--- config.mk ---
export PLATFORM = ihp-sg13g2
export DESIGN_NAME = comparator_ges_flat
export DESIGN_NICKNAME = d
export VERILOG_FILES = /design/src/rtl/comparator_ges_if.sv /design/src/rtl/comparator_ges.sv /design/src/flat_wrapper.sv
export SDC_FILE = /design/constraint.sdc
export NUM_CORES = 1
export LEC_CHECK = 0
export BUFFER_PORTS_ARGS = -buffer_cell sg13g2_buf_1
export CORE_AREA = 18 18 81 84
export DETAILED_ROUTE_END_ITERATION = 10
export DIE_AREA = 0 0 99 102
export GPL_ROUTABILITY_DRIVEN = 0
export GPL_TIMING_DRIVEN = 0
export MAX_ROUTING_LAYER = Metal4
export PLACE_DENSITY = 0.8
export SLEW_MARGIN = 25
export SYNTH_ARGS = -nofsm -noshare
export SYNTH_HDL_FRONTEND = slang
export SYNTH_SLANG_ARGS = --single-unit
--- constraint.sdc ---
create_clock -name clk -period 2.6 [get_ports clk]
set_input_delay 0.52 -clock clk [delete_from_list [all_inputs] [get_ports clk]]
set_output_delay 0.52 -clock clk [all_outputs]
set_load 0.02 [all_outputs]
--- src/rtl/comparator_ges_if.sv ---
// Operand/result bundle for the GES magnitude comparator.
// The master drives operands; the slave (the comparator) returns the registered result.
interface comparator_ges_if #(
    parameter int WIDTH = 32
);
  logic             valid_i;
  logic [WIDTH-1:0] A;
  logic [WIDTH-1:0] B;
  logic             sign;
  logic             valid_o;
  logic [2:0]       GES;

  modport master (
    output valid_i, A, B, sign,
    input  valid_o, GES
  );

  modport slave (
    input  valid_i, A, B, sign,
    output valid_o, GES
  );
endinterface

--- src/rtl/comparator_ges.sv ---
// Registered one-hot (Greater/Equal/Smaller) magnitude comparator built from nibble slices and a merge tree.
// Define COMPARATOR_PIPE_EN to register the slice level as well (latency 2 instead of 1).
module comparator_ges #(
    parameter int WIDTH = 32
) (
  input  logic              clk,
  input  logic              rst,
  comparator_ges_if.slave   bus
);
  localparam int NS     = WIDTH / 4;
  localparam int LEVELS = $clog2(NS);
  localparam int NP     = 1 << LEVELS;

  // Flipping both MSBs maps two's-complement order onto unsigned order.
  logic [WIDTH-1:0] a_m;
  logic [WIDTH-1:0] b_m;
  assign a_m = {bus.A[WIDTH-1] ^ bus.sign, bus.A[WIDTH-2:0]};
  assign b_m = {bus.B[WIDTH-1] ^ bus.sign, bus.B[WIDTH-2:0]};

  logic [NS-1:0] slice_gt_next;
  logic [NS-1:0] slice_eq_next;
  logic [NS-1:0] leaf_gt;
  logic [NS-1:0] leaf_eq;
  logic          leaf_valid;

  genvar gi;
  generate
    for (gi = 0; gi < NS; gi++) begin : g_slice
      assign slice_gt_next[gi] = a_m[gi*4 +: 4] > b_m[gi*4 +: 4];
      assign slice_eq_next[gi] = a_m[gi*4 +: 4] == b_m[gi*4 +: 4];
    end
  endgenerate

`ifdef COMPARATOR_PIPE_EN
  logic [NS-1:0] slice_gt_reg;
  logic [NS-1:0] slice_eq_reg;
  logic          valid_s1_reg;

  always_ff @(posedge clk) begin
    if (rst) begin
      slice_gt_reg <= '0;
      slice_eq_reg <= '0;
      valid_s1_reg <= 1'b0;
    end else begin
      slice_gt_reg <= slice_gt_next;
      slice_eq_reg <= slice_eq_next;
      valid_s1_reg <= bus.valid_i;
    end
  end

  assign leaf_gt    = slice_gt_reg;
  assign leaf_eq    = slice_eq_reg;
  assign leaf_valid = valid_s1_reg;
`else
  assign leaf_gt    = slice_gt_next;
  assign leaf_eq    = slice_eq_next;
  assign leaf_valid = bus.valid_i;
`endif

  // Heap-ordered tree: node i has low child 2i+1 and high child 2i+2; leaves start at NP-1.
  logic [2*NP-2:0] node_gt;
  logic [2*NP-2:0] node_eq;

  generate
    for (gi = 0; gi < NP; gi++) begin : g_leaf
      if (gi < NS) begin : g_real
        assign node_gt[NP-1+gi] = leaf_gt[gi];
        assign node_eq[NP-1+gi] = leaf_eq[gi];
      end else begin : g_pad
        assign node_gt[NP-1+gi] = 1'b0;
        assign node_eq[NP-1+gi] = 1'b1;
      end
    end
    for (gi = 0; gi < NP - 1; gi++) begin : g_merge
      assign node_gt[gi] = node_gt[2*gi+2] | (node_eq[2*gi+2] & node_gt[2*gi+1]);
      assign node_eq[gi] = node_eq[2*gi+2] & node_eq[2*gi+1];
    end
  endgenerate

  logic [2:0] ges_next;
  logic [2:0] ges_reg;
  logic       valid_reg;

  always_comb begin
    ges_next = 3'b001;
    if (node_gt[0]) begin
      ges_next = 3'b100;
    end else if (node_eq[0]) begin
      ges_next = 3'b010;
    end
  end

  always_ff @(posedge clk) begin
    if (rst) begin
      valid_reg <= 1'b0;
      ges_reg   <= 3'b000;
    end else begin
      valid_reg <= leaf_valid;
      if (leaf_valid) begin
        ges_reg <= ges_next;
      end
    end
  end

  assign bus.valid_o = valid_reg;
  assign bus.GES     = ges_reg;
endmodule

--- src/flat_wrapper.sv ---
// flat-port wrapper written by rule: the top's interface ports become plain ports
module comparator_ges_flat 
#(
    parameter int WIDTH = 32
)
  (clk, rst, bus_valid_i, bus_A, bus_B, bus_sign, bus_valid_o, bus_GES);
  comparator_ges_if #(.WIDTH(WIDTH)) bus_i ();
  input  logic clk;
  input  logic rst;
  input wire logic [$bits(bus_i.valid_i)-1:0] bus_valid_i;
  input wire logic [$bits(bus_i.A)-1:0] bus_A;
  input wire logic [$bits(bus_i.B)-1:0] bus_B;
  input wire logic [$bits(bus_i.sign)-1:0] bus_sign;
  output wire logic [$bits(bus_i.valid_o)-1:0] bus_valid_o;
  output wire logic [$bits(bus_i.GES)-1:0] bus_GES;
  assign bus_i.valid_i = bus_valid_i;
  assign bus_i.A = bus_A;
  assign bus_i.B = bus_B;
  assign bus_i.sign = bus_sign;
  assign bus_valid_o = bus_i.valid_o;
  assign bus_GES = bus_i.GES;
  comparator_ges #(.WIDTH(WIDTH)) u_core (.clk(clk), .rst(rst), .bus(bus_i));
endmodule
--- ihp-sg13g2_excerpts/config.mk ---
# Excerpt of ihp-sg13g2/config.mk
# A value set with ?= is a default, which the design's own settings replace.
export DONT_USE_CELLS += \
sg13g2_lgcp_1 \
sg13g2_sighold \
sg13g2_slgcp_1 \
sg13g2_dfrbp_2
export IO_PLACER_V ?= Metal2
export IO_PLACER_H ?= Metal3
export MIN_ROUTING_LAYER    ?= Metal2
export MAX_ROUTING_LAYER    ?= Metal5
--- ihp-sg13g2_excerpts/tech.lef ---
# Excerpt of ihp-sg13g2/lef/sg13g2_tech.lef
LAYER Metal2
  TYPE ROUTING ;
  DIRECTION VERTICAL ;
  PITCH 0.48 ;
  WIDTH 0.20 ;
END Metal2
LAYER Metal3
  TYPE ROUTING ;
  DIRECTION HORIZONTAL ;
  PITCH 0.42 ;
  WIDTH 0.20 ;
END Metal3
LAYER Metal4
  TYPE ROUTING ;
  DIRECTION VERTICAL ;
  PITCH 0.48 ;
  WIDTH 0.20 ;
END Metal4
LAYER Metal5
  TYPE ROUTING ;
  DIRECTION HORIZONTAL ;
  PITCH 0.42 ;
  WIDTH 0.20 ;
END Metal5
# Excerpt of ihp-sg13g2/lef/sg13g2_stdcell.lef
SITE CoreSite
  CLASS CORE ;
  SIZE 0.48 BY 3.78 ;
END CoreSite
--- ihp-sg13g2_excerpts/setRC.tcl ---
# Excerpt of ihp-sg13g2/setRC.tcl
# Resistance in kohm and capacitance in pF, per um of wire. Final timing uses extracted values instead.
set_layer_rc -layer Metal2 -resistance 2.53519E-03 -capacitance 1.69121E-04
set_layer_rc -layer Metal3 -resistance 1.54329E-03 -capacitance 1.82832E-04
set_layer_rc -layer Metal4 -resistance 6.31424E-04 -capacitance 1.66454E-04
set_layer_rc -layer Metal5 -resistance 6.84051E-04 -capacitance 8.57431E-05
set_wire_rc -signal -resistance 2.07259E-03 -capacitance 1.73072E-04
set_wire_rc -clock -resistance 2.48603E-03 -capacitance 1.44812E-04
--- ihp-sg13g2_excerpts/cells.lib ---
/* Parts of the Liberty data used for synthesis and timing (excerpt, values as in the source). It
   holds, for a selection of cell families, the type with the most total area after synthesis of the
   first run. Some cells of the worst setup path after layout of the first run are included. Some of
   that path's arcs have their delay table, in full. Of an arc's conditions, only those that set its
   delay on the path are kept. Other cells, attributes and tables are omitted. */
/* ihp-sg13g2/lib/sg13g2_stdcell_typ_1p20V_25C.lib */
library (sg13g2_stdcell_typ_1p20V_25C) {
  delay_model : table_lookup;
  capacitive_load_unit (1,pf);
  leakage_power_unit : "1pW";
  time_unit : "1ns";
  voltage_unit : "1V";
  nom_temperature : 25;
  nom_voltage : 1.2;
  operating_conditions (sg13g2_stdcell_typ_1p20V_25C) {
    process : 1;
    temperature : 25;
    voltage : 1.2;
  }
  lu_table_template (TIMING_DELAY_7x7ds1) {
    variable_1 : input_net_transition;
    variable_2 : total_output_net_capacitance;
  }
  cell (sg13g2_a221oi_1) {
    area : 14.5152;
    cell_leakage_power : 157.856;
    pin (Y) {
      direction : "output";
      function : "!((A1*A2)+(B1*B2)+C1)";
      max_capacitance : 0.3;
      timing () {
        related_pin : "A2";
        timing_sense : negative_unate;
        timing_type : combinational;
        when : "(A1 * !B1 * !B2 * !C1)";
        cell_fall (TIMING_DELAY_7x7ds1) {
          index_1 ("0.0186, 0.0966, 0.174, 0.3294, 0.6408, 1.263, 2.5074");
          index_2 ("0.001, 0.0234, 0.039, 0.0648, 0.108, 0.18, 0.3");
          values ( \
            "0.0552026, 0.155315, 0.220844, 0.327872, 0.505909, 0.801355, 1.29329", \
            "0.0883934, 0.192661, 0.25844, 0.365528, 0.543579, 0.839288, 1.33081", \
            "0.112074, 0.226075, 0.293782, 0.401708, 0.579876, 0.87565, 1.36818", \
            "0.147756, 0.282244, 0.356759, 0.470356, 0.651347, 0.947513, 1.43954", \
            "0.198737, 0.371859, 0.460826, 0.589753, 0.785599, 1.09101, 1.58485", \
            "0.266986, 0.505638, 0.619567, 0.780686, 1.01003, 1.34929, 1.86871", \
            "0.356952, 0.690319, 0.850505, 1.06355, 1.35743, 1.76887, 2.35952" \
          );
        }
      }
    }
    pin (A1) {
      direction : "input";
      capacitance : 0.00296655;
    }
    pin (A2) {
      direction : "input";
      capacitance : 0.00300247;
    }
    pin (B1) {
      direction : "input";
      capacitance : 0.00292453;
    }
    pin (B2) {
      direction : "input";
      capacitance : 0.00302059;
    }
    pin (C1) {
      direction : "input";
      capacitance : 0.0028559;
    }
  }
  cell (sg13g2_dfrbpq_1) {
    area : 48.9888;
    cell_leakage_power : 510.516;
    pin (Q) {
      direction : "output";
      function : "IQ";
      max_capacitance : 0.3;
    }
    pin (CLK) {
      direction : "input";
      capacitance : 0.00276968;
    }
    pin (D) {
      direction : "input";
      capacitance : 0.00141962;
    }
    pin (RESET_B) {
      direction : "input";
      capacitance : 0.00508666;
    }
    ff (IQ,IQN) {
      clear : "RESET_B'";
      clocked_on : "CLK";
      next_state : "D";
    }
  }
  cell (sg13g2_nand2b_1) {
    area : 9.072;
    cell_leakage_power : 128.618;
    pin (Y) {
      direction : "output";
      function : "!(!A_N*B)";
      max_capacitance : 0.3;
    }
    pin (A_N) {
      direction : "input";
      capacitance : 0.00224218;
    }
    pin (B) {
      direction : "input";
      capacitance : 0.00302537;
    }
  }
  cell (sg13g2_nand3b_1) {
    area : 12.7008;
    pin (Y) {
      direction : "output";
      function : "!(!A_N*B*C)";
      max_capacitance : 0.3;
      timing () {
        related_pin : "C";
        timing_sense : negative_unate;
        timing_type : combinational;
        cell_fall (TIMING_DELAY_7x7ds1) {
          index_1 ("0.0186, 0.0966, 0.174, 0.3294, 0.6408, 1.263, 2.5074");
          index_2 ("0.001, 0.0234, 0.039, 0.0648, 0.108, 0.18, 0.3");
          values ( \
            "0.0602347, 0.196311, 0.289526, 0.443685, 0.701302, 1.13078, 1.84671", \
            "0.0852217, 0.226951, 0.320666, 0.475036, 0.733121, 1.16292, 1.87931", \
            "0.10193, 0.253028, 0.347963, 0.502714, 0.761096, 1.19073, 1.90678", \
            "0.125252, 0.297875, 0.3982, 0.556315, 0.81563, 1.24579, 1.96327", \
            "0.156048, 0.372453, 0.48493, 0.655241, 0.923731, 1.35708, 2.07363", \
            "0.194118, 0.488339, 0.623842, 0.820704, 1.115, 1.57035, 2.29791", \
            "0.252543, 0.653643, 0.835225, 1.07949, 1.42691, 1.93549, 2.71271" \
          );
        }
      }
    }
    pin (A_N) {
      direction : "input";
      capacitance : 0.00222256;
    }
    pin (B) {
      direction : "input";
      capacitance : 0.00297309;
    }
    pin (C) {
      direction : "input";
      capacitance : 0.00298984;
    }
  }
  cell (sg13g2_nor2b_1) {
    area : 9.072;
    cell_leakage_power : 130.258;
    pin (Y) {
      direction : "output";
      function : "!(A+!B_N)";
      max_capacitance : 0.3;
    }
    pin (A) {
      direction : "input";
      capacitance : 0.00292348;
    }
    pin (B_N) {
      direction : "input";
      capacitance : 0.00226593;
    }
  }
  cell (sg13g2_xnor2_1) {
    area : 14.5152;
    pin (Y) {
      direction : "output";
      function : "!(A^B)";
      max_capacitance : 0.3;
      timing () {
        related_pin : "B";
        timing_sense : positive_unate;
        timing_type : combinational;
        when : "A";
        cell_rise (TIMING_DELAY_7x7ds1) {
          index_1 ("0.0186, 0.0966, 0.174, 0.3294, 0.6408, 1.263, 2.5074");
          index_2 ("0.001, 0.0234, 0.039, 0.0648, 0.108, 0.18, 0.3");
          values ( \
            "0.0680719, 0.134896, 0.177704, 0.248856, 0.36832, 0.567506, 0.899342", \
            "0.100331, 0.168662, 0.211868, 0.283028, 0.402285, 0.601294, 0.933372", \
            "0.121679, 0.190904, 0.234317, 0.305513, 0.424818, 0.623668, 0.955764", \
            "0.151833, 0.223555, 0.266759, 0.337825, 0.457747, 0.656362, 0.988317", \
            "0.193827, 0.272249, 0.315637, 0.386263, 0.505466, 0.704191, 1.03646", \
            "0.248798, 0.339586, 0.384086, 0.45566, 0.573466, 0.77121, 1.1025", \
            "0.320612, 0.432492, 0.480335, 0.552726, 0.672576, 0.87284, 1.20327" \
          );
        }
      }
    }
    pin (A) {
      direction : "input";
      capacitance : 0.00562179;
    }
    pin (B) {
      direction : "input";
      capacitance : 0.00508831;
    }
  }
  cell (sg13g2_xor2_1) {
    area : 14.5152;
    cell_leakage_power : 184.817;
    pin (X) {
      direction : "output";
      function : "(A^B)";
      max_capacitance : 0.3;
    }
    pin (A) {
      direction : "input";
      capacitance : 0.00574527;
    }
    pin (B) {
      direction : "input";
      capacitance : 0.00513561;
    }
  }
}
; ---- The excerpt's cells in the synthesized netlist of the first run
[synth_cells_by_type]
columns = cell, n, area_um2
row1 = xor2_1, 16, 232.2
row2 = dfrbpq_1, 4, 196.0
row3 = nand2b_1, 17, 154.2
row4 = nor2b_1, 16, 145.2
row5 = xnor2_1, 10, 145.2
row6 = a221oi_1, 8, 116.1
row7 = nand3b_1, 2, 25.4
row8 = types not in the excerpt (17), 80, 718.5
row9 = all cells, 153, 1732.8

; ---- Cell delays on the worst setup path of the routed design of the first run
; With extracted wires. A load is pins plus wire; the timer also models wire resistance, so a delay can differ from the table's value at that load.
[layout_launch]
path_type = input to register
input_arrival_ns = 0.5200
[layout_path_arcs]
columns = cell, pins, edge_in_out, wire_delay_in_ns, input_slew_ns, output_load_pF, arc_delay_ns
row1 = buf_1, A to X, rise to rise, 0.0000, 0.0001, 0.0119, 0.0736
row2 = xnor2_1, B to Y, rise to rise, 0.0002, 0.0562, 0.0037, 0.0918
row3 = nand3b_1, C to Y, rise to fall, 0.0000, 0.0655, 0.0114, 0.1397
row4 = or3_1, A to X, fall to fall, 0.0001, 0.1174, 0.0068, 0.1847
row5 = nor4_2, B to Y, fall to rise, 0.0000, 0.0445, 0.0042, 0.1337
row6 = a221oi_1, A2 to Y, rise to fall, 0.0000, 0.1029, 0.0104, 0.1346
row7 = or4_1, B to X, fall to fall, 0.0001, 0.1101, 0.0074, 0.2363
row8 = a21oi_2, A2 to Y, fall to rise, 0.0001, 0.0544, 0.0020, 0.0666
[layout_path_end]
arrival_ns = 1.5815
t_required_ns = 2.6156
slack_ns = 1.0340

==> results.md, run 1 <==
- Outcome: complete, no violations
- Final Hold Fails: 0
- Finished Cell Area: 0.00230 mm^2
- Unrepaired setup endpoints after global routing: false
- Max-fanout violation count: 0
- # placed instances: 227
- CTS tree: built
- Routed vias: 1195
- CP Launch Type: primary input
- Nets: 300
- Setup bufs post-CTS: 0
- Initial drt markers: 52
- Share of layout cells above drive strength 1: 0.0304
- H-Tree Depth: 1
- MaxCap Viol Count: 0
- Die W: 99 um
- Cell depth of the worst setup path: 8
- Row Count: 17
- DR WL/cell: 19.0 um
- Post-placement cell area: 0.00227 mm^2
- Tapcell count: 0
- Ports: 72
- Fin crit share: 0.602
- Top cells by count, synth: 17 x nand2b_1, 16 x inv_1, 16 x nor2b_1, 16 x xor2_1, 12 x o21ai_1
- Worst-path clk slew: 0.03 ns
- Worst Reg-to-Reg Cells: 3
- Area Overhead vs Synth: 32.6%
- Min Clock Period, post-route: 1.57 ns
- Peak supply drop: 0.653 mV
- Biggest area consumer among synthesized cells: xor2_1
- Metal4 routed WL: 28 um
- Skew-Pair Late Insertion Delay: 0.13 ns
- Initial antenna violation count: 0
- CTS Buffer Depth: 2
- Most common cell in the netlist: nand2b_1
- WP data required: 2.62 ns
- HP Class: reg -> reg
- CP top delay family: simple AND/OR/NAND/NOR gates
- Clock buffer count from CTS: 3
- Critical path type: in -> reg
- Initial cell density of the core: 0.432
- CTS sink count: 4
- Port Buffer Count: 71
- Overall Global Routing Usage: 0.0870
- Antenna Cells: 0
- CP Capture Point: u_core.bus.GES[0]
- Seq cells post-synth: 4
- Pin count of the biggest net entering global routing: 8
- Slowest-stage cell, CP: or4_1
- Core Region: 0.00401 mm^2
- Leakage: 0.115 uW
- PD cells: 102 mW/mm^2
- Main synth FF type: dfrbpq_1
- Vias/cell: 5.20
- Total power: 235 uW
- Die area: 0.0101 mm^2
- Fin Clk Skew: 0 ns
- Critical Path Fanout Max: 3
- Max-slew violation count: 0
- Register area share after synthesis: 0.113
- Routed Antenna Nets: 0
- Worst Tran Pin Value: 0.192 ns
- Main area contributors after synthesis: xor2_1 13%, dfrbpq_1 11%, nand2b_1 8.9%, nor2b_1 8.4%, xnor2_1 8.4%
- Total routed wirelength: 4370 um
- Vias in the first global route: 1297
- Max-Slew Margin vs Limit: 0.923
- Avg Cell Area, Syn: 11.3 um^2
- Mapped cell area: 0.00173 mm^2
- Worst Setup SP: bus_A[11]
- CP Cell Sequence: buf_1 -> xnor2_1 -> nand3b_1 -> or3_1 -> nor4_2 -> a221oi_1 -> or4_1 -> a21oi_2
- Synth warn: 1
- Internal reg-to-reg setup slack: 2.08 ns
- Synth unique cells: 24
- Setup violations, final: 0
- Reg2reg end: u_core.bus.GES[0]
- Global-route wire length before repair: 7370 um
- WL Metal3: 1970 um
- Resize count post-CTS: 0
- Finished Layout Cells: 230
- Worst path max stage delay: 0.24 ns
- FMAX: 639 MHz
- R2R Path Start: u_core.bus.GES[0]
- CP Buf/Inv Count: 1
- CTS Hold Bufs: 0
- Gate Count Post-Synth: 153
- Arrival time worst endpoint: 1.58 ns
- DP Wirelength: 4050 um
- Hold_ws: 0.325 ns
- CP endpoint kind: flip-flop
- Share of the synthesized area in the top cell type: 0.134
- Wire length on Metal2: 2370 um
- Drt pass-1 iters: 4
- DRC violations left: 0
- GRT Residual Overflow: 0
- Die Span Y: 102 um
- Setup TNS: 0 ns
- Root buf cell: buf_2
-- how the worst min path moves through the flow --
stage / start / end / slack (ns) / cells past startpoint
global placement: u_core.bus.GES[1] / u_core.bus.GES[1] / 0.29 / 2
floorplan: u_core.bus.GES[1] / u_core.bus.GES[1] / 0.33 / 2
CTS: u_core.bus.GES[1] / u_core.bus.GES[1] / 0.33 / 2
global route: u_core.bus.GES[1] / u_core.bus.GES[1] / 0.35 / 2
finish: u_core.bus.GES[1] / u_core.bus.GES[1] / 0.33 / 2
detailed placement: u_core.bus.GES[1] / u_core.bus.GES[1] / 0.32 / 2
-- cell families after synthesis --
| family | Yosys count | synth area share |
|---|---|---|
| AOI/OAI and AO/OA | 28 | 0.177 |
| and+or+nand+nor | 78 | 0.438 |
| buffers and inverters | 16 | 0.0503 |
| DFF | 4 | 0.113 |
| other | 1 | 0.00419 |
| xor gates and xnor gates | 26 | 0.218 |
-- worst reg2reg max path, delay by kind of cell, from the launching register on --
family | cells | stage delay, ns
DFF | 1 | 0.18
AOI/OAI and AO/OA | 2 | 0.12
and+or+nand+nor | 1 | 0.10
-- final cells by class --
type	count	area, um^2
Fill cell	243	1710
Multi-Input combinational cell	132	1440
Timing Repair Buffer	71	515
Sequential cell	4	196
Inverter	16	87.1
Tie cell	4	29.0
Clock buffer	3	27.2
-- metal layers --
metal | global-route usage | part of all wire
Metal5 | - | 0
Metal3 | 0.0974 | 0.45
Metal4 | 0 | 0.0064
Metal2 | 0.161 | 0.54
-- state kept, by name, summed over array words and instances (netlist names) --
name                count
u_core.bus.GES          3
u_core.bus.valid_o      1
-- layout by cell type (no fill, tap or decap) --
| cell | Yosys | routed |
|---|---|---|
| a21o_1 | 1 | 1 |
| a21oi_1 | 6 | 6 |
| a21oi_2 | 1 | 1 |
| a221oi_1 | 8 | 8 |
| buf_1 | 0 | 71 |
| buf_2 | 0 | 3 |
| dfrbpq_1 | 4 | 4 |
| inv_1 | 16 | 16 |
| nand2_1 | 5 | 5 |
| nand2b_1 | 17 | 17 |
| nand3_1 | 1 | 1 |
| nand3b_1 | 2 | 2 |
| nand4_1 | 4 | 4 |
| nor2_1 | 9 | 9 |
| nor2b_1 | 16 | 16 |
| nor2b_2 | 1 | 1 |
| nor3_1 | 7 | 7 |
| nor4_1 | 6 | 6 |
| nor4_2 | 2 | 2 |
| o21ai_1 | 12 | 12 |
| or2_1 | 3 | 3 |
| or3_1 | 3 | 3 |
| or4_1 | 2 | 2 |
| tiehi | 1 | 4 |
| xnor2_1 | 10 | 10 |
| xor2_1 | 16 | 16 |
-- power breakdown --
part / switching [uW] / internal (uW)
sequential: 0.866 / 87.0
combinational: 54.5 / 55.7
clock: 14.4 / 22.5
total: 69.8 / 165
-- stage by stage --
stage	util	worst slack, ns
final	0.573	1.03
after floorplan	-	1.06
after global placement	0.566	0.906
after global routing	0.573	0.934
after CTS	0.573	1.04
after detailed placement	0.566	0.903
(Power assumes the default switching activity.)
==> run 2: changes to the inputs <==
--- a/config.mk
+++ b/config.mk
@@ -5,14 +5,14 @@
 export SDC_FILE = /design/constraint.sdc
 export NUM_CORES = 1
 export LEC_CHECK = 0
+export ABC_AREA = 1
 export BUFFER_PORTS_ARGS = -buffer_cell sg13g2_buf_1
-export CORE_AREA = 18 18 81 84
+export CORE_UTILIZATION = 49
 export DETAILED_ROUTE_END_ITERATION = 10
-export DIE_AREA = 0 0 99 102
 export GPL_ROUTABILITY_DRIVEN = 0
 export GPL_TIMING_DRIVEN = 0
 export MAX_ROUTING_LAYER = Metal4
-export PLACE_DENSITY = 0.8
+export PLACE_DENSITY = 0.83
 export SLEW_MARGIN = 25
 export SYNTH_ARGS = -nofsm -noshare
 export SYNTH_HDL_FRONTEND = slang
==> constraint.sdc (replaced) <==
create_clock -name clk -period 1.6 [get_ports clk]
set_input_delay 0.32 -clock clk [delete_from_list [all_inputs] [get_ports clk]]
set_output_delay 0.32 -clock clk [all_outputs]
set_load 0.02 [all_outputs]
==> run 2 against run 1 <==
Sequential cell count stayed put. Sequential power up 65%. First-iteration DRC count shrank 17%. Largest power group unchanged.
==> results.md, run 2 <==
- Setup violations, final: 0 (unchanged)
- Outcome: complete, no violations
- Overall Global Routing Usage: 0.0849 (-0.00206)
- Drt pass-1 iters: 4 (unchanged)
- Core Region: 0.00423 mm^2 (+5.4%)
- MaxCap Viol Count: 0 (unchanged)
- Vias in the first global route: 1450 (+12%)
- Hold_ws: 0.308 ns (-0.0171 ns)
- Biggest area consumer among synthesized cells: nand2_1
- Initial cell density of the core: 0.507 (+0.0745)
- Share of layout cells above drive strength 1: 0.112 (+0.0817)
- Clock buffer count from CTS: 3 (unchanged)
- Switching pwr: 138 uW (+98%)
- Sequential Power Share: 0.345 (-0.029)
- Post-synthesis compound-gate area fraction: 0.0839 (-0.0931)
- Sw Share: 0.330 (+0.0333)
- Area taken by multi-input logic gates: 0.00172 mm^2 (+19%)
- CP endpoint kind: flip-flop
- Main combinational cell family by area after synthesis: simple AND/OR/NAND/NOR gates
- Seq cells post-synth: 4 (unchanged)
- Avg Cell Area, Syn: 9.11 um^2 (-20%)
- GRT Residual Overflow: 0 (unchanged)
- Register area share after synthesis: 0.0915 (-0.0216)
- Proportion of synthesized area in mux cells: 0 (unchanged)
- Tapcell count: 0 (unchanged)
- Simple-gate share of the synthesized area: 0.596 (+0.158)
- Routed Antenna Nets: 0 (unchanged)
- Pint: 280 uW (+70%)
- Synth unique cells: 21 (-13%)
- Fin Clk Skew: 0 ns (unchanged)
- Min Clock Period, post-route: 1.16 ns
- H-Tree Depth: 1 (unchanged)
- Max-Slew Margin vs Limit: 0.945 (+0.0216)
- CTS sink count: 4 (unchanged)
- Pin count of the biggest net entering global routing: 5 (-3)
- FMAX: 861 MHz
- Unrepaired setup endpoints after global routing: false
- Max-slew violation count: 0 (unchanged)
- Die W: 101 um (+2.1%)
- Worst path max stage delay: 0.12 ns (-0.12 ns)
- Fin crit share: 0.726
- Row Count: 17 (unchanged)
- CP Buf/Inv Count: 1 (unchanged)
- CP top delay family: simple AND/OR/NAND/NOR gates
- DRC violations left: 0 (unchanged)
- Post-synthesis xor/xnor area fraction: 0.122 (-0.0958)
- Gate Count Post-Synth: 235 (+54%)
- Filler cell count: 268 (+10%)
- Total routed wirelength: 4370 um (about the same)
- Initial drt markers: 43 (-17%)
- Arrival time worst endpoint: 1.18 ns (-0.40 ns)
- Final Hold Fails: 0 (unchanged)
- Worst-path clk slew: 0.03 ns (about the same)
- Routed vias: 1376 (+15%)
- HP Class: reg -> reg
- Synth warn: 1 (unchanged)
- Global-route wire length before repair: 7510 um (+2.0%)
- CP Launch Type: primary input
- Mapped cell area: 0.00214 mm^2 (+24%)
- Die Span Y: 101 um (-0.88%)
- WP data required: 1.62 ns (-1.00 ns)
- Area Overhead vs Synth: 26.4%
- Antenna Cells: 0 (unchanged)
- Setup bufs post-CTS: 0 (unchanged)
- CTS Hold Bufs: 0 (unchanged)
- CP Cell Sequence: buf_1 -> xor2_1 -> nand2_1 -> nand2_2 -> nor2_2 -> nand3_1 -> nor2_1 -> nand2_1 -> nand3_1 -> nand2_2 -> and2_1
- Ports: 72 (unchanged)
- Commonest non-fill, non-tap cell in the layout: buf_1
- Setup TNS: 0 ns (unchanged)
- Critical path type: in -> reg
- Die area: 0.0102 mm^2 (+1.2%)
- Internal reg-to-reg setup slack: 1.07 ns (-1.01 ns)
- CTS Buffer Depth: 2 (unchanged)
- Clk pwr share: 0.138 (-0.019)
- Max-fanout violation count: 0 (unchanged)
- Combinational power share: 0.517 (+0.048)
- Leakage: 0.101 uW (-12%)
- Worst Tran Pin Value: 0.138 ns (-0.0541 ns)
- Most common cell in the netlist: nand2_1
- Peak supply drop: 1.33 mV (+100%)
- Max reg flops: 3 (unchanged)
- Leading cell types in the layout, fill and taps excluded: 71 x buf_1, 67 x nand2_1, 34 x inv_1
- Resize count post-CTS: 0 (unchanged)
- Slowest-stage cell, CP: xor2_1
- Critical Path Fanout Max: 4 (+1)
- Area occupied by registers: 196 um^2 (unchanged)
- Nets: 382 (+27%)
- Main area contributors after synthesis: nand2_1 23%, nor2_1 10%, dfrbpq_1 9.2%, inv_1 8.6%, xor2_1 6.8%
- DR WL/cell: 14.0 um (-26%)
- Vias/cell: 4.41 (-15%)
- DP Wirelength: 4130 um (+2.1%)
- Initial antenna violation count: 0 (unchanged)
- Root buf cell: buf_2
- Port Buffer Count: 71 (unchanged)
- Skew-Pair Late Insertion Delay: 0.13 ns (about the same)
- Share of the synthesized area in the top cell type: 0.227 (+0.0931)
- Main synth FF type: dfrbpq_1
- Top cells by count, synth: 67 x nand2_1, 34 x inv_1, 30 x nor2_1
- CTS tree: built
- PD cells: 155 mW/mm^2 (+51%)
## run 2: area by class of cell
cell class	count	share of cell area
repair buffers	71	0.190
multi-input cells	191	0.634
clock buffers	3	0.0101
inverters	39	0.0818
flip-flops and latches	4	0.0724
tie cells	4	0.0107
## run 2: metrics by stage
stage	cells	power [uW]	setup WS, ns	cell area (um^2)	util
global placement	309	357	0.320	2680	0.634
floorplan	238	288	0.502	2160	-
global route	312	459	0.332	2710	0.640
CTS	312	423	0.435	2710	0.640
finish	312	419	0.438	2710	0.640
detailed placement	309	363	0.296	2680	0.634
## run 2: path summary, 6_finish.rpt
kind                startpoint           endpoint  depth (start not counted)
min          u_core.bus.GES[2]  u_core.bus.GES[2]                          2
min reg2reg  u_core.bus.GES[2]  u_core.bus.GES[2]                          2
max                   bus_sign  u_core.bus.GES[0]                         11
max reg2reg  u_core.bus.GES[0]  u_core.bus.GES[0]                          3
## run 2: kinds of logic after synthesis
| group | Yosys count |
|---|---|
| AOI/OAI and AO/OA | 19 |
| DFF | 4 |
| other | 1 |
| and+or+nand+nor | 154 |
| xor gates and xnor gates | 18 |
| buffers and inverters | 39 |
## run 2: tightest hold or removal path, delay by kind of cell, from the launching register on
kind | cells | cell delay (ns)
DFF | 1 | 0.17
and+or+nand+nor | 1 | 0.05
AOI/OAI and AO/OA | 1 | 0.05
## run 2: routing by layer
layer   routed length (um)  part of all wire  up-vias  GRT usage
Metal1                   -                 -      847          -
Metal2                2550              0.58      519      0.164
Metal3                1770              0.40       10     0.0888
Metal4                  46             0.011        0          0
Metal5                   0                 0        -          -
## run 2: power groups by stage
stage	clock network, uW	logic (uW)	registers [uW]
after global routing	66.6	247	145
final	57.7	217	145
after CTS	59.7	218	145
after detailed placement	0	218	146
after global placement	0	211	146
after floorplan	0	138	149
==> run 3: changes to the inputs <==
--- a/config.mk
+++ b/config.mk
@@ -5,14 +5,14 @@
 export SDC_FILE = /design/constraint.sdc
 export NUM_CORES = 1
 export LEC_CHECK = 0
-export ABC_AREA = 1
+export ABC_AREA = 0
 export BUFFER_PORTS_ARGS = -buffer_cell sg13g2_buf_1
-export CORE_UTILIZATION = 49
+export CORE_UTILIZATION = 41
 export DETAILED_ROUTE_END_ITERATION = 10
 export GPL_ROUTABILITY_DRIVEN = 0
 export GPL_TIMING_DRIVEN = 0
 export MAX_ROUTING_LAYER = Metal4
-export PLACE_DENSITY = 0.83
+export PLACE_DENSITY = 0.78
 export SLEW_MARGIN = 25
 export SYNTH_ARGS = -nofsm -noshare
 export SYNTH_HDL_FRONTEND = slang
==> constraint.sdc (replaced) <==
create_clock -name clk -period 0.96 [get_ports clk]
set_input_delay 0.192 -clock clk [delete_from_list [all_inputs] [get_ports clk]]
set_output_delay 0.192 -clock clk [all_outputs]
set_load 0.02 [all_outputs]
==> run 3 against run 2 <==
The flow now finishes with violations (setup timing). Count of clock-buffer cells in the layout is the same. Sequential power rose by 64%. Power rose by 72%. Design area grew 0.60%. First-iteration DRC count up 33%. Register-to-register slack worse by 0.62 ns. Largest power group unchanged.
==> results.md, run 3 (synthesis results as in run 1) <==
- CTS sink count: 4 (unchanged)
- Die area: 0.0100 mm^2 (-2.1%)
- Commonest non-fill, non-tap cell in the layout: buf_1
- Area occupied by registers: 196 um^2 (unchanged)
- Die W: 100 um (-1.1%)
- Max-slew violation count: 0 (unchanged)
- Area Overhead vs Synth: 57.1%
- Row Count: 16 (-1)
- Total routed wirelength: 5020 um (+15%)
- DR WL/cell: 20.5 um (+46%)
- DP Wirelength: 4090 um (-1.1%)
- Combinational power share: 0.527 (+0.010)
- Filler cell count: 222 (-17%)
- Initial drt markers: 57 (+33%)
- WL Metal3: 2130 um (+20%)
- Initial cell density of the core: 0.445 (-0.0612)
- Arrival time worst endpoint: 1.20 ns (+0.02 ns)
- FMAX: 845 MHz
- Global-route wire length before repair: 7290 um (-3.0%)
- Antenna Cells: 0 (unchanged)
- DRC violations left: 0 (unchanged)
- Max reg flops: 3 (unchanged)
- CP Launch Type: primary input
- Fin crit share: 1.23
- Vias/cell: 5.21 (+18%)
- Ports: 72 (unchanged)
- H-Tree Depth: 1 (unchanged)
- Tapcell count: 0 (unchanged)
- CTS tree: built
- Finished Cell Area: 0.00272 mm^2 (+0.60%)
- Port Buffer Count: 71 (unchanged)
- Metal4 routed WL: 67 um (+46%)
- Skew-Pair Late Insertion Delay: 0.14 ns (about the same)
- WP data required: 0.98 ns (-0.64 ns)
- Setup TNS: -0.567 ns (-0.567 ns)
- Post-placement cell area: 0.00228 mm^2 (-15%)
- Pint: 509 uW (+82%)
- MaxCap Viol Count: 0 (unchanged)
- CP endpoint kind: flip-flop
- Switching pwr: 210 uW (+52%)
- Wire length on Metal2: 2830 um (+11%)
- Leakage: 0.0881 uW (-13%)
- Routed Antenna Nets: 0 (unchanged)
- Die Span Y: 100 um (-1.1%)
- Setup violations, final: 3 (+3)
- Failing checks: setup timing
- HP Class: in -> reg
- Min Clock Period, post-route: 1.18 ns
- PD cells: 264 mW/mm^2 (+71%)
- Share of layout cells above drive strength 1: 0.127 (+0.0144)
- Initial antenna violation count: 0 (unchanged)
- Overall Global Routing Usage: 0.0911 (+0.00623)
- Clock buffer count from CTS: 3 (unchanged)
- GRT Residual Overflow: 0 (unchanged)
- Core Region: 0.00389 mm^2 (-7.9%)
- Nets: 315 (-18%)
- Total power: 719 uW (+72%)
- Final Hold Fails: 0 (unchanged)
- Sequential Power Share: 0.331 (-0.014)
- Fin Clk Skew: 0 ns (unchanged)
- Critical path type: in -> reg
- Clk pwr share: 0.142 (+0.004)
- CTS Buffer Depth: 2 (unchanged)
- CTS Hold Bufs: 0 (unchanged)
- Pin count of the biggest net entering global routing: 8 (+3)
- Drt pass-1 iters: 4 (unchanged)
- Worst-path clk slew: 0.03 ns (about the same)
- Min setup slack post-route: -0.224 ns (-0.661 ns)
- Root buf cell: buf_2
- Routed vias: 1276 (-7.3%)
- Peak supply drop: 2.08 mV (+56%)
- Leading cell types in the layout, fill and taps excluded: 69 x buf_1, 17 x nand2b_1, 16 x inv_1, 16 x nor2b_1, 16 x xor2_1
- Layout Utilization: 0.700 (+0.0594)
- Max-fanout violation count: 0 (unchanged)
- Unrepaired setup endpoints after global routing: true
- Outcome: complete, but fails checks
- Critical Path Fanout Max: 2 (-2)
- Pre-CTS WS: -0.400 ns (-0.696 ns)
- Max-Slew Margin vs Limit: 0.918 (-0.0267)
- Sw Share: 0.292 (-0.0382)
- Worst Tran Pin Value: 0.205 ns (+0.0671 ns)
- Vias in the first global route: 1271 (-12%)
- Area taken by multi-input logic gates: 0.00150 mm^2 (-12%)
[run 3: metrics by stage]
stage          hold WS [ns]  cells
2_1_floorplan         0.245    156
3_3_place_gp          0.297    227
3_5_place_dp          0.309    227
4_1_cts               0.207    239
5_1_grt               0.210    245
6_report              0.207    245
[run 3: power by group through the flow]
stage,Combinational (uW),Clock [uW],Sequential (uW)
after floorplan,172,0,245
after global placement,297,0,240
after detailed placement,301,0,240
after CTS,345,106,238
after global routing,413,120,238
final,379,102,238
[run 3: worst paths after layout]
| kind | cells after the start | from | endpoint | slack, ns |
|---|---|---|---|---|
| setup / recovery | 10 | bus_A[20] | u_core.bus.GES[2] | -0.22 |
| hold / removal | 2 | rst | u_core.bus.GES[1] | 0.21 |
| setup reg to reg | 3 | u_core.bus.GES[0] | u_core.bus.GES[0] | 0.45 |
| hold reg to reg | 2 | u_core.bus.GES[1] | u_core.bus.GES[1] | 0.32 |
[run 3: worst max-delay path, cell delays in order]
cell,delay [ns]
buf_2,0.07
xnor2_1,0.10
nand4_1,0.12
buf_2,0.11
nor4_2,0.14
nand2b_1,0.10
a221oi_1,0.14
buf_1,0.13
nor4_2,0.04
a21oi_1,0.06
[run 3: layout make-up]
cell class | instances | area share
inverter | 16 | 0.0320
multi-input combinational | 132 | 0.552
clock buffer | 3 | 0.0100
timing repair buffer | 86 | 0.323
tie | 4 | 0.0107
sequential | 4 | 0.0720
[run 3: routing by layer]
metal   up-vias  track usage  share of wire
Metal2      548        0.170           0.56
Metal1      714            -              -
Metal4        0            0          0.013
Metal5        -            -              0
Metal3       14        0.100           0.42
[run 3: what timing repair did]
| action | CTS | global route |
|---|---|---|
| setup buffers | 9 | 8 |
| gates resized for setup | 21 | 15 |
| endpoints found under the setup margin | 3 | 3 |
| pin swaps | 12 | 18 |
